<file path="src/rtl/weight_init_ctrl_if.sv">
// Weight-RAM write port plus external weight stream handshake.
// master = initialiser side, slave = RAM/stream side.
interface weight_init_ctrl_if #(
    parameter int DATA_W = 10,
    parameter int ADDR_W = 7,
    parameter int BANK_W = 2
);
    logic [DATA_W-1:0]        ext_data;
    logic                     ext_valid;
    logic                     ext_ready;
    logic                     wr_en;
    logic [BANK_W-1:0]        wr_bank;
    logic [ADDR_W-1:0]        wr_addr;
    logic signed [DATA_W-1:0] wr_data;

    modport master (
        input  ext_data, ext_valid,
        output ext_ready, wr_en, wr_bank, wr_addr, wr_data
    );

    modport slave (
        output ext_data, ext_valid,
        input  ext_ready, wr_en, wr_bank, wr_addr, wr_data
    );
endinterface

</file>
<file path="src/rtl/weight_init_ctrl.sv">
// Multi-bank weight RAM initialiser: LFSR, constant or external stream.
// Writes are issued in FILL and appear on the registered write port next cycle.
module weight_init_ctrl #(
    parameter int DATA_W    = 10,
    parameter int DEPTH     = 65,
    parameter int ADDR_W    = 7,
    parameter int NUM_BANKS = 4,
    parameter int BANK_W    = 2,
    parameter int LFSR_W    = 16,
    parameter logic [LFSR_W-1:0] SEED = LFSR_W'(16'hACE1)
) (
    input  logic                     clk,
    input  logic                     rst,
    input  logic                     start,
    input  logic                     abort,
    input  logic [1:0]               mode,
    input  logic [3:0]               shift,
    input  logic [DATA_W-1:0]        const_val,
    input  logic                     seed_load,
    input  logic [LFSR_W-1:0]        seed_in,
    output logic                     busy,
    output logic                     done,
    output logic [BANK_W+ADDR_W-1:0] word_count,
    weight_init_ctrl_if.master       bus
);
    localparam int CNT_W = BANK_W + ADDR_W;
    localparam logic [CNT_W-1:0]  TOTAL = CNT_W'(NUM_BANKS * DEPTH);
    localparam logic [ADDR_W-1:0] LAST_ADDR = ADDR_W'(DEPTH - 1);
    localparam logic [LFSR_W-1:0] MASK = LFSR_W'(16'hB400);

    localparam logic [1:0] IDLE = 2'd0;
    localparam logic [1:0] FILL = 2'd1;
    localparam logic [1:0] DONE = 2'd2;

    logic [1:0]               state_q, state_d;
    logic [1:0]               mode_q;
    logic [3:0]               shift_q;
    logic [DATA_W-1:0]        const_q;
    logic [LFSR_W-1:0]        lfsr_q, lfsr_step;
    logic [BANK_W-1:0]        bank_q;
    logic [ADDR_W-1:0]        addr_q;
    logic                     full, ready, issue;
    logic signed [DATA_W-1:0] lfsr_word, nxt_data;
    logic [3:0]               shift_sat;

    assign busy          = (state_q == FILL);
    assign bus.ext_ready = ready;

    // State register
    always_ff @(posedge clk or posedge rst) begin
        if (rst) state_q <= IDLE;
        else     state_q <= state_d;
    end

    // Next-state logic; FILL lingers one cycle after the final issue
    // so the last write is still shown while busy.
    always_comb begin
        state_d = state_q;
        case (state_q)
            IDLE:    if (start) state_d = FILL;
            FILL: begin
                if (abort)     state_d = IDLE;
                else if (full) state_d = DONE;
            end
            DONE:    state_d = IDLE;
            default: state_d = IDLE;
        endcase
    end

    // Write issue decision and data source selection
    always_comb begin
        full      = (word_count == TOTAL);
        ready     = (state_q == FILL) && !full && !abort;
        issue     = ready && ((mode_q != 2'd2) || bus.ext_valid);
        lfsr_word = $signed(lfsr_q[DATA_W-1:0]) >>> shift_q;
        lfsr_step = lfsr_q[0] ? ((lfsr_q >> 1) ^ MASK) : (lfsr_q >> 1);
        shift_sat = (int'(shift) >= DATA_W) ? 4'(DATA_W - 1) : shift;
        case (mode_q)
            2'd1:    nxt_data = $signed(const_q);
            2'd2:    nxt_data = $signed(bus.ext_data);
            default: nxt_data = lfsr_word;
        endcase
    end

    // Datapath: latched settings, LFSR, address sequencing, write port
    always_ff @(posedge clk or posedge rst) begin
        if (rst) begin
            mode_q      <= '0;
            shift_q     <= '0;
            const_q     <= '0;
            lfsr_q      <= SEED;
            bank_q      <= '0;
            addr_q      <= '0;
            word_count  <= '0;
            done        <= 1'b0;
            bus.wr_en   <= 1'b0;
            bus.wr_bank <= '0;
            bus.wr_addr <= '0;
            bus.wr_data <= '0;
        end else begin
            bus.wr_en <= issue;
            if (state_q == IDLE && start) begin
                mode_q     <= (mode == 2'd3) ? 2'd0 : mode;
                shift_q    <= shift_sat;
                const_q    <= const_val;
                bank_q     <= '0;
                addr_q     <= '0;
                word_count <= '0;
                done       <= 1'b0;
            end else if (state_q == IDLE && seed_load) begin
                lfsr_q <= (seed_in == '0) ? SEED : seed_in;
            end
            if (issue) begin
                bus.wr_bank <= bank_q;
                bus.wr_addr <= addr_q;
                bus.wr_data <= nxt_data;
                word_count  <= word_count + CNT_W'(1);
                if (addr_q == LAST_ADDR) begin
                    addr_q <= '0;
                    bank_q <= bank_q + BANK_W'(1);
                end else begin
                    addr_q <= addr_q + ADDR_W'(1);
                end
                if (mode_q == 2'd0) lfsr_q <= lfsr_step;
            end
            if (state_q == FILL && state_d == DONE) done <= 1'b1;
        end
    end
endmodule
</file>
<file path="src/flat_wrapper.sv">
// flat-port wrapper written by rule: the top's interface ports become plain ports
module weight_init_ctrl_flat 
#(
    parameter int DATA_W    = 10,
    parameter int DEPTH     = 65,
    parameter int ADDR_W    = 7,
    parameter int NUM_BANKS = 4,
    parameter int BANK_W    = 2,
    parameter int LFSR_W    = 16,
    parameter logic [LFSR_W-1:0] SEED = LFSR_W'(16'hACE1)
)
  (clk, rst, start, abort, mode, shift, const_val, seed_load, seed_in, busy, done, word_count, bus_ext_data, bus_ext_valid, bus_ext_ready, bus_wr_en, bus_wr_bank, bus_wr_addr, bus_wr_data);
  weight_init_ctrl_if #(.DATA_W(DATA_W), .ADDR_W(ADDR_W), .BANK_W(BANK_W)) bus_i ();
  input  logic clk;
  input  logic rst;
  input  logic start;
  input  logic abort;
  input  logic [1:0] mode;
  input  logic [3:0] shift;
  input  logic [DATA_W-1:0] const_val;
  input  logic seed_load;
  input  logic [LFSR_W-1:0] seed_in;
  output logic busy;
  output logic done;
  output logic [BANK_W+ADDR_W-1:0] word_count;
  input wire logic [$bits(bus_i.ext_data)-1:0] bus_ext_data;
  input wire logic [$bits(bus_i.ext_valid)-1:0] bus_ext_valid;
  output wire logic [$bits(bus_i.ext_ready)-1:0] bus_ext_ready;
  output wire logic [$bits(bus_i.wr_en)-1:0] bus_wr_en;
  output wire logic [$bits(bus_i.wr_bank)-1:0] bus_wr_bank;
  output wire logic [$bits(bus_i.wr_addr)-1:0] bus_wr_addr;
  output wire logic [$bits(bus_i.wr_data)-1:0] bus_wr_data;
  assign bus_i.ext_data = bus_ext_data;
  assign bus_i.ext_valid = bus_ext_valid;
  assign bus_ext_ready = bus_i.ext_ready;
  assign bus_wr_en = bus_i.wr_en;
  assign bus_wr_bank = bus_i.wr_bank;
  assign bus_wr_addr = bus_i.wr_addr;
  assign bus_wr_data = bus_i.wr_data;
  weight_init_ctrl #(.DATA_W(DATA_W), .DEPTH(DEPTH), .ADDR_W(ADDR_W), .NUM_BANKS(NUM_BANKS), .BANK_W(BANK_W), .LFSR_W(LFSR_W), .SEED(SEED)) u_core (.clk(clk), .rst(rst), .start(start), .abort(abort), .mode(mode), .shift(shift), .const_val(const_val), .seed_load(seed_load), .seed_in(seed_in), .busy(busy), .done(done), .word_count(word_count), .bus(bus_i));
endmodule
</file>
<file path="config.mk">
export PLATFORM = ihp-sg13g2
export DESIGN_NAME = weight_init_ctrl_flat
export DESIGN_NICKNAME = d
export VERILOG_FILES = /design/src/rtl/weight_init_ctrl_if.sv /design/src/rtl/weight_init_ctrl.sv /design/src/flat_wrapper.sv
export SDC_FILE = /design/constraint.sdc
export NUM_CORES = 1
export LEC_CHECK = 0
export BUFFER_PORTS_ARGS = -buffer_cell sg13g2_buf_2
export CAP_MARGIN = 10
export CORE_MARGIN = 24
export CORE_UTILIZATION = 35
export CTS_CLUSTER_DIAMETER = 150
export DETAILED_ROUTE_END_ITERATION = 7
export HOLD_SLACK_MARGIN = 0.06
export PLACE_DENSITY_LB_ADDON = 0.12
export SYNTH_ARGS = -nofsm -noshare
export SYNTH_HDL_FRONTEND = slang
export SYNTH_SLANG_ARGS = --single-unit
</file>
<file path="constraint.sdc">
create_clock -name clk -period 2 [get_ports clk]
set_input_delay 0.4 -clock clk [delete_from_list [all_inputs] [get_ports clk]]
set_output_delay 0.4 -clock clk [all_outputs]
set_load 0.005 [all_outputs]
</file>
**After elaboration in Yosys (flattened, before gate mapping)**

Index checks and enable logic that the tools add are counted.

- Bits of input ports: 48
- Register bits: 73
- Word-level logic and storage cells: 64
- Output and inout bits: 32

- Reduce and logical (&&, ||, !) cells: 14
- Magnitude comparators: 1
- Muxes and demuxes: 23
- Bitwise operators: 1
- Shift operators: 1
- Equality and inequality tests: 8
- Add/sub/neg operators: 3

Operators by type and width:

| kind | number |
|---|---|
| two-way mux 16 bit | 6 |
| two-way mux 7 bit | 3 |
| case mux 10 bit (2 select lines) | 1 |
| two-way mux 9 bit | 2 |
| logical NOT 16 bit | 1 |
| two-way mux 2 bit | 7 |
| >>> shifter 10 x 4 -> 10 bit | 1 |
| adder 9 x 1 -> 9 bit, second input constant | 1 |
| equality test 9 bit, second input constant | 1 |
| adder 7 x 1 -> 7 bit, second input constant | 1 |
| equality test 7 bit, second input constant | 1 |
| equality test 2 bit, second input constant | 3 |
| logical AND 1 bit | 6 |
| equality test 2 x 1 -> 1 bit, second input constant | 2 |
| >= comparator 4 bit, second input constant | 1 |
| logical NOT 2 bit | 2 |
| two-way mux 4 bit | 1 |
| NOT 3 -> 4 bit | 1 |
| case mux 2 bit (2 select lines) | 1 |
| nonzero test 2 bit | 2 |
| adder 2 x 1 -> 2 bit, second input constant | 1 |
| logical NOT 1 bit | 2 |
| two-way mux 1 bit | 2 |
| inequality test 2 bit, second input constant | 1 |
| logical OR 1 bit | 1 |

**Longest topological paths before layout**

Gate-level depths: netlist (run 1).

- Depth after elaboration: 7
- Depth in mapped cells: 8
- Mapped depth without buffers: 6

**Worst setup path after synthesis (run 1)**

Ideal clock, no wire load.

- Path type: input -> register
- Start: input port start
- End: register u_core.lfsr_q[15]
- Slack: 0.759 ns
- Stages on the path: 5
- Data required time: 1.879 ns
- Arrival: 1.121 ns
- Library setup time: 0.121 ns
- Buffers on the path: 1
- Cell sequence: buf_1 -> nor4_2 -> nand2_1 -> or2_1 -> nand3_1

- Cells in the longest elaborated chain, start to end: 4

RTL lines:

| element | RTL line | source |
|---|---|---|
| start: declaration | flat_wrapper.sv:16 | `input logic start;` |
| logical AND 1 bit * | weight_init_ctrl.sv:102 | `if (state_q == IDLE && start) begin` |
| two-way mux 16 bit * | weight_init_ctrl.sv:102 |  |
| two-way mux 16 bit | weight_init_ctrl.sv:124 | `if (mode_q == 2'd0) lfsr_q <= lfsr_step;` |
| two-way mux 16 bit * | weight_init_ctrl.sv:113 | `if (issue) begin` |
| end signal: assignment | weight_init_ctrl.sv:111 | `lfsr_q <= (seed_in == '0) ? SEED : seed_in;` |
| end signal: assignment | weight_init_ctrl.sv:124 |  |
| end: declaration | weight_init_ctrl.sv:39 | `logic [LFSR_W-1:0] lfsr_q, lfsr_step;` |

Mark *: on every way between the ends. The rest lies on a longest branch, timed or not.
A chain may end at the register's enable or synchronous reset.

**Final worst setup path (run 1)**

- Start: register u_core.word_count[4]
- End: register, netlist name u_core.bus.wr_data[4]

- Cells in the longest elaborated chain, start to end: 5

RTL lines:

| element | RTL line | source |
|---|---|---|
| start: declaration | weight_init_ctrl.sv:23 | `output logic [BANK_W+ADDR_W-1:0] word_count,` |
| start signal: assignment | weight_init_ctrl.sv:117 | `word_count <= word_count + CNT_W'(1);` |
| equality test 9 bit | weight_init_ctrl.sv:72 | `full = (word_count == TOTAL);` |
| logical NOT 1 bit | weight_init_ctrl.sv:73 | `ready = (state_q == FILL) && !full && !abort;` |
| logical AND 1 bit (2 in series) | weight_init_ctrl.sv:73 |  |
| logical AND 1 bit | weight_init_ctrl.sv:74 | `issue = ready && ((mode_q != 2'd2) \|\| bus.ext_valid);` |

Every way passes these cells.

==> parameters.txt, run 1 <==
Parameter                              Value

Synthesis
  Area share of the leading cell type in the synthesized netlist ... 50.05%
  Average cell area after synthesis ... 17.95 µm²
  Count of mapped cells out of synthesis ... 398
  Sequential cell area fraction in the yosys report ... 50.05%
  Simple-gate portion of the synthesized area ... 17.90%
  Syn nets ... 446
  Yosys warnings ... 1
  Compound-gate portion of the synthesized area ... 12.05%
  Yosys reg bits ... 73
  Area of the mapped netlist ... 7145 µm²
  Area leader, netlist ... dfrbpq_1
  Xor and xnor area share after synthesis ... 1.219%
  Main combinational cell family by area after synthesis ... simple AND/OR/NAND/NOR gates
  Mux contribution to synthesized area ... 12.11%
  Unique masters post-synth ... 32
  Top cells by area, synth ... dfrbpq_1 (50%), mux2_1 (8.4%), o21ai_1 (4.4%)

Global route
  Initial antenna violation count ... 0
  Number of global-route vias before repair ... 3490
  Pin count of the biggest net entering global routing ... 17
  Overall overflow remaining after global route ... 0
  Wire length of the first global-routing pass ... 23.10 mm
  Overall routing resource usage ... 5.718%

Die
  Die area ... 36440 µm²
  Area of the core ... 19940 µm²
  Well-tap cell count ... 0
  Die height ... 190.9 µm
  Die Span X ... 190.9 µm
  Standard-cell rows ... 37
  Number of placed I/O pins ... 80
  Initial standard-cell utilization of the core ... 35.84%

Drt
  DRC viols ... 0
  Total detailed-routing wirelength ... 14.97 mm
  Number of antenna-violating nets in the routed design ... 0
  Metal3 WL ... 7.570 mm
  Number of vias per cell after detailed routing ... 6.217
  Number of detailed-route iterations in the first pass ... 4
  Per-cell routed wire length ... 29.47 µm
  Initial DRC count ... 118
  Detailed-routed wire length on Metal4 ... 151 µm
  Wire length on Metal2 ... 7.250 mm
  Vias ... 3158

Timing
  Slew at the pin with the worst max-slew slack ... 0.3127 ns
  Fraction of the cycle the final worst path needs ... 84.17%
  Worst Skew ... 0.005102 ns
  Final-layout setup total negative slack ... 0 ns
  Number of hold violations in the final report ... 0
  Final number of max-transition violations ... 0
  Final critical-path required period ... 1.683 ns
  Setup violations, final ... 0
  FMAX ... 594.1 MHz
  Relative max-transition margin ... 87.53%
  Unrepaired setup endpoints after global routing ... false
  Number of max-fanout violations in the final report ... 1

CTS
  Source-to-sink clock delay at the later pin of the worst-skew pair ... 0.30 ns
  H-tree depth reported by CTS ... 4
  Clock sinks ... 73
  Clock tree from TritonCTS ... done
  Number of buffers created by CTS ... 17
  Longest Clk Path Bufs ... 2
  Post-CTS setup buffer count ... 0
  Count of hold-fix buffers inserted at cts ... 0
  Clock tree root driver cell ... buf_8
  CTS clock-pin slew for the worst setup and hold paths ... 0.03 ns
  Number of cells upsized or downsized after cts ... 0

Status
  Result of the run ... finished with violations
  Violations in the final reports ... max-fanout violations

Power and ir drop
  Overall power consumption ... 5.321 mW
  Combinational cell fraction of total power ... 18.0%
  Internal Pwr Total ... 4.163 mW
  Static power due to leakage ... 758.2 nW
  Power Dens Cells ... 620.1 nW/µm²
  Part of the power in the clock network ... 32.1%
  VDD IR max ... 7.431 mV
  Switching power total ... 1.157 mW
  Relative contribution of sequential cells to total power ... 49.9%
  Switching Share ... 21.75%

Worst setup path
  Cell with the largest stage delay on the worst path ... nand4_1
  CP startpoint kind ... register
  Total buffers and inverters traversed by the critical path ... 3
  Family of cells with the greatest summed delay on the critical path ... simple AND/OR/NAND/NOR gates
  CP Max Fanout ... 8
  Slowest stage delay, CP ... 0.27 ns
  Data arrival, critical path ... 1.85 ns
  Critical Path, Cell by Cell ... nor4_2, nand4_1, nand3_1, buf_1, buf_1, buf_1, a221oi_1, a22oi_1
  Critical path's most frequent cell ... buf_1
  Worst Path Required ... 2.16 ns
  Path type of the worst setup path ... register to register
  Critical Path End Type ... register

Layout
  Layout Nets ... 551
  Antenna Cells ... 0
  Commonest non-fill, non-tap cell in the layout ... buf_2
  Most frequent cells in the layout ... buf_2 (81), dfrbpq_1 (73), nand2_1 (36), buf_1 (36), o21ai_1 (35)
  Signed area change from the synthesized netlist to the final layout ... 20.09%
  Share of layout cells above drive strength 1 ... 20.47%

Min path
  Hold crit path type ... input pin to register

Placed design
  Number of input and output port buffers inserted ... 79
  DP HPWL ... 11.89 mm
  Routability congestion estimate ... 0.5259

Job
  Max-cap violations ... 0
==> kinds of logic (layout without fill, tap and decap cells) <==
kind of cell | Yosys count | after routing
muxes | 40 | 40
xor gates and xnor gates | 6 | 6
and+or+nand+nor | 141 | 141
buffers and inverters | 54 | 164
AOI/OAI and AO/OA | 84 | 84
DFF | 73 | 73
==> per-stage QoR <==
| step | util, % | setup WS, ns | std cells | hold slack [ns] | cell area [µm²] |
|---|---|---|---|---|---|
| floorplan | - | 0.1210 | 398 | 0.2701 | 7145 |
| global placement | 39.08 | 0.4306 | 484 | 0.2761 | 7793 |
| global route | 43.03 | 0.2082 | 508 | 0.2371 | 8580 |
| detailed placement | 39.08 | 0.3478 | 484 | 0.2761 | 7793 |
| CTS | 43.03 | 0.3349 | 508 | 0.2383 | 8580 |
| finish | 43.03 | 0.3167 | 508 | 0.2539 | 8580 |
==> worst reg2reg max path: stages, from the launching register on <==
cell and delay (ns):
dfrbpq_1 0.23, nor4_2 0.16, nand4_1 0.27, nand3_1 0.21, buf_1 0.17, buf_1 0.18, buf_1 0.18, a221oi_1 0.07
a22oi_1 0.09
==> per-layer routing <==
| layer | global-route usage, % | vias up | share of wire [%] |
|---|---|---|---|
| Metal5 | 0 | - | 0 |
| Metal4 | 0 | 0 | 1.0 |
| Metal3 | 10.39 | 30 | 51 |
| Metal2 | 12.68 | 1448 | 48 |
| Metal1 | - | 1680 | - |
==> state kept, by name, summed over array words and instances (netlist names) <==
signal,flops
u_core.lfsr_q,16
u_core.bus.wr_data,10
u_core.const_q,10
u_core.word_count,9
u_core.addr_q,7
u_core.bus.wr_addr,7
u_core.shift_q,4
u_core.bank_q,2
u_core.bus.wr_bank,2
u_core.mode_q,2
u_core.state_q,2
u_core.bus.wr_en,1
u_core.done,1
==> path summary, 6_finish.rpt <==
path / from / to / slack (ns) / cells past startpoint
max: u_core.word_count[4]$_DFFE_PP0P_ / u_core.bus.wr_data[4]$_DFFE_PP0P_ / 0.32 / 8
min: seed_in[0] / u_core.lfsr_q[0]$_DFF_PP1_ / 0.25 / 2
max reg2reg: u_core.word_count[4]$_DFFE_PP0P_ / u_core.bus.wr_data[4]$_DFFE_PP0P_ / 0.32 / 8
min reg2reg: u_core.bus.wr_addr[3]$_DFFE_PP0P_ / u_core.bus.wr_addr[3]$_DFFE_PP0P_ / 0.29 / 2
max in group asynchronous: rst / u_core.bus.wr_addr[0]$_DFFE_PP0P_ / 1.03 / 4
min in group asynchronous: rst / u_core.word_count[2]$_DFFE_PP0P_ / 0.60 / 3
==> power by group through the flow <==
stage	clock network (mW)	logic [mW]	registers (mW)
6_report	1.71	0.959	2.65
5_1_grt	1.81	1.08	2.70
4_1_cts	1.74	0.975	2.66
3_5_place_dp	0	0.970	2.68
3_3_place_gp	0	0.961	2.68
2_1_floorplan	0	0.729	2.59
==> Yosys cell counts <==
master and instances:
o21ai_1 35, a21o_1 11, nand2_2 1, mux4_1 7
nand3b_1 2, nor3_1 5, nand2_1 36, nand3_1 26
buf_8 7, mux2_1 33, nor2b_1 8, nor4_2 2
a221oi_1 6, xnor2_1 5, inv_2 1, buf_2 5
or3_1 3, dfrbpq_1 73, nor2b_2 1, nor2_1 10
xor2_1 1, a21oi_1 17, buf_1 19, and2_1 4
nor4_1 5, nand2b_1 19, and2_2 1, inv_1 22
or2_1 8, and3_1 3, nand4_1 7, a22oi_1 15
==> final cells by class <==
class	instances	area [µm²]
clock inverter	7	38.10
timing repair buffer	117	996.1
inverter	23	127.0
fill	1239	11360
sequential	73	3576
clock buffer	17	749.3
multi-input combinational	271	3094
(Power assumes the default switching activity.)
==> inputs of run 2 (changes only) <==
ABC_AREA = 1   (was unset)
clock period = 1.5 ns   (was 2 ns; I/O delays follow)
==> run 2 against run 1 <==
Net effect: the flow still finishes with violations (max-fanout violations); synthesized cell count up 16%; hold slack worse by 0.060 ns; setup slack lost 0.12 ns; non-clock buffer count is 5 higher; critical path depth fell by 3; clock power rose by 33%.
==> parameters.txt, run 2 <==
Parameter                              Value

Status
  Result of the run ... finished with violations
  Violations in the final reports ... max-fanout violations

Worst setup path
  R2R setup slack ... 0.26 ns
  Cell with the largest stage delay on the worst path ... dfrbpq_1
  Critical Path End Type ... output port
  Data arrival, critical path ... 1.01 ns
  Critical Path, Cell by Cell ... inv_1, nor3_1, nor2b_2, nor2_1, buf_2
  Critical register-to-register path startpoint ... u_core.word_count[0]$_DFFE_PP0P_
  CP startpoint kind ... register
  Worst R2R Path Depth ... 9
  Worst reg2reg endpoint ... u_core.lfsr_q[3]$_DFF_PP0_
  End point of the critical path ... bus_ext_ready
  Origin of the worst setup path ... u_core.word_count[8]$_DFFE_PP0P_
  Slowest stage delay, CP ... 0.24 ns
  CP Max Fanout ... 4
  Worst Path Required ... 1.20 ns
  Path type of the worst setup path ... register to output port

Synthesis
  Most common flop cell mapped by yosys ... dfrbpq_1
  Average cell area after synthesis ... 15.13 µm²
  Area share of the leading cell type in the synthesized netlist ... 51.40%
  Sequential cell area fraction in the yosys report ... 51.40%
  Area of the mapped netlist ... 6958 µm²
  Area leader, netlist ... dfrbpq_1
  Syn nets ... 508
  Most instantiated library cell after synthesis ... nand2_1
  Yosys warnings ... 1
  Top cells by area, synth ... dfrbpq_1 (51%), nand2_1 (8.6%), nand3_1 (6.9%)
  Unique masters post-synth ... 31
  Post-synth top cells ... nand2_1 (82), dfrbpq_1 (73), nor2_1 (57), nand3_1 (53), inv_1 (40)
  Count of mapped cells out of synthesis ... 460
  Yosys reg bits ... 73

Drt
  Number of antenna-violating nets in the routed design ... 0
  Per-cell routed wire length ... 26.25 µm
  Metal3 WL ... 7.771 mm
  Vias ... 3458
  Detailed-routed wire length on Metal4 ... 118 µm
  Number of detailed-route iterations in the first pass ... 4
  DRC viols ... 0
  Wire length on Metal2 ... 7.520 mm
  Number of vias per cell after detailed routing ... 5.891
  Initial DRC count ... 130
  Total detailed-routing wirelength ... 15.41 mm

Placed design
  Post-place instance area ... 7847 µm²
  Number of input and output port buffers inserted ... 79
  Setup Slack @ Placement ... 0.1242 ns
  DP HPWL ... 12.27 mm
  Routability congestion estimate ... 0.5268

Timing
  Number of hold violations in the final report ... 0
  Final critical-path required period ... 1.307 ns
  Fraction of the cycle the final worst path needs ... 87.16%
  Unrepaired setup endpoints after global routing ... false
  Worst setup margin ... 0.1926 ns
  Final-layout setup total negative slack ... 0 ns
  Relative max-transition margin ... 85.59%
  Slew at the pin with the worst max-slew slack ... 0.3612 ns
  Worst Skew ... 0.008523 ns
  Setup violations, final ... 0
  Final number of max-transition violations ... 0
  FMAX ... 764.9 MHz
  Number of max-fanout violations in the final report ... 1
  Tightest hold margin ... 0.1938 ns

Layout
  Register containing the most flip-flops in the final layout ... u_core.lfsr_q
  Final std cell area, no fill ... 8635 µm²
  Max reg flops ... 16
  Registers with the highest flip-flop counts ... u_core.lfsr_q: 16 flops, u_core.bus.wr_data: 10 flops, u_core.const_q: 10 flops
  Antenna Cells ... 0
  Layout Nets ... 630
  Commonest non-fill, non-tap cell in the layout ... buf_2
  Most frequent cells in the layout ... buf_2 (87), nand2_1 (82), dfrbpq_1 (73)
  Signed area change from the synthesized netlist to the final layout ... 24.09%
  Share of layout cells above drive strength 1 ... 20.27%

Die
  Standard-cell rows ... 36
  Die height ... 189 µm
  Well-tap cell count ... 0
  Die area ... 35720 µm²
  Number of placed I/O pins ... 80
  Initial standard-cell utilization of the core ... 36.36%
  Area of the core ... 19140 µm²
  Die Span X ... 189 µm

Global route
  Wire length of the first global-routing pass ... 24.18 mm
  Number of global-route vias before repair ... 3666
  Initial antenna violation count ... 0
  Overall routing resource usage ... 5.916%
  Pin count of the biggest net entering global routing ... 17
  Overall overflow remaining after global route ... 0

Power and ir drop
  Power Dens Cells ... 830.9 nW/µm²
  Static power due to leakage ... 697.4 nW
  Overall power consumption ... 7.174 mW
  VDD IR max ... 27.60 mV

Job
  Max-cap violations ... 0

Min path
  Hold crit path type ... input pin to register
  Hold path depth ... 3

CTS
  Source-to-sink clock delay at the later pin of the worst-skew pair ... 0.29 ns
  Count of hold-fix buffers inserted at cts ... 0
  Number of buffers created by CTS ... 17
  Clock sinks ... 73
  Number of cells upsized or downsized after cts ... 0
  Post-CTS setup buffer count ... 0
  Longest Clk Path Bufs ... 2
  CTS clock-pin slew for the worst setup and hold paths ... 0.03 ns
  Clock tree from TritonCTS ... done
  Clock tree root driver cell ... buf_8
  H-tree depth reported by CTS ... 4
[run 2: cell count changes after synthesis, moves of 5 or more]
cell / previous run / this run
nand2_1: 36 / 82
o21ai_1: 35 / 24
buf_1: 19 / 7
a21o_1: 11 / 4
inv_1: 22 / 40
nand3_1: 26 / 53
a21oi_1: 17 / 32
nor2_1: 10 / 57
mux2_1: 33 / 12
buf_8: 7 / 2
mux4_1: 7 / 0
a221oi_1: 6 / 0
nand4_1: 7 / 2
nand2b_1: 19 / 7
[run 2: report_power, final]
group / total [mW] / switching, mW / internal (mW)
Clock: 2.28 / 0.677 / 1.61
Sequential: 3.61 / 0.256 / 3.35
Combinational: 1.28 / 0.695 / 0.589
[run 2: logic make-up after synthesis]
kind of cell	after synthesis	synth area share, %
AO/OA/AOI/OAI	74	10.21
XOR/XNOR	4	0.8345
buffers and inverters	62	6.493
flip-flops	73	51.40
multiplexers	12	3.129
AND/OR/NAND/NOR	235	27.93
[run 2: how the worst min path moves through the flow]
stage	from	to
after global placement	u_core.bus.wr_data[7]$_DFFE_PP0P_	u_core.bus.wr_data[7]$_DFFE_PP0P_
after floorplan	u_core.bus.wr_data[6]$_DFFE_PP0P_	u_core.bus.wr_data[6]$_DFFE_PP0P_
after detailed placement	u_core.bus.wr_data[8]$_DFFE_PP0P_	u_core.bus.wr_data[8]$_DFFE_PP0P_
final	mode[0]	u_core.mode_q[0]$_DFFE_PP0P_
after CTS	const_val[1]	u_core.const_q[1]$_DFFE_PP0P_
after global routing	const_val[5]	u_core.const_q[5]$_DFFE_PP0P_
[run 2: layout make-up]
cell class	count	area (µm²)
clock inverters	7	38.10
fillers	1214	10500
clock buffers	17	749.3
repair buffers	122	1092
inverters	43	248.6
flip-flops and latches	73	3576
multi-input cells	325	2930
[run 2: critical path, delay by kind of cell, from the launching register on]
family	cells	cell delay, ns
buf+inv	2	0.14
flops	1	0.24
simple gates	3	0.35
[run 2: metrics by stage]
step	utilization [%]	std cells
global placement	41.00	563
finish	45.12	587
CTS	45.12	587
global route	45.12	587
floorplan	-	460
detailed placement	41.00	563
[run 2: routing by layer]
metal	vias to the layer above	global-route usage, %	part of all wire [%]
Metal3	34	10.56	50
Metal2	1589	13.36	49
Metal1	1835	-	-
Metal4	0	0	0.77
Metal5	-	0	0
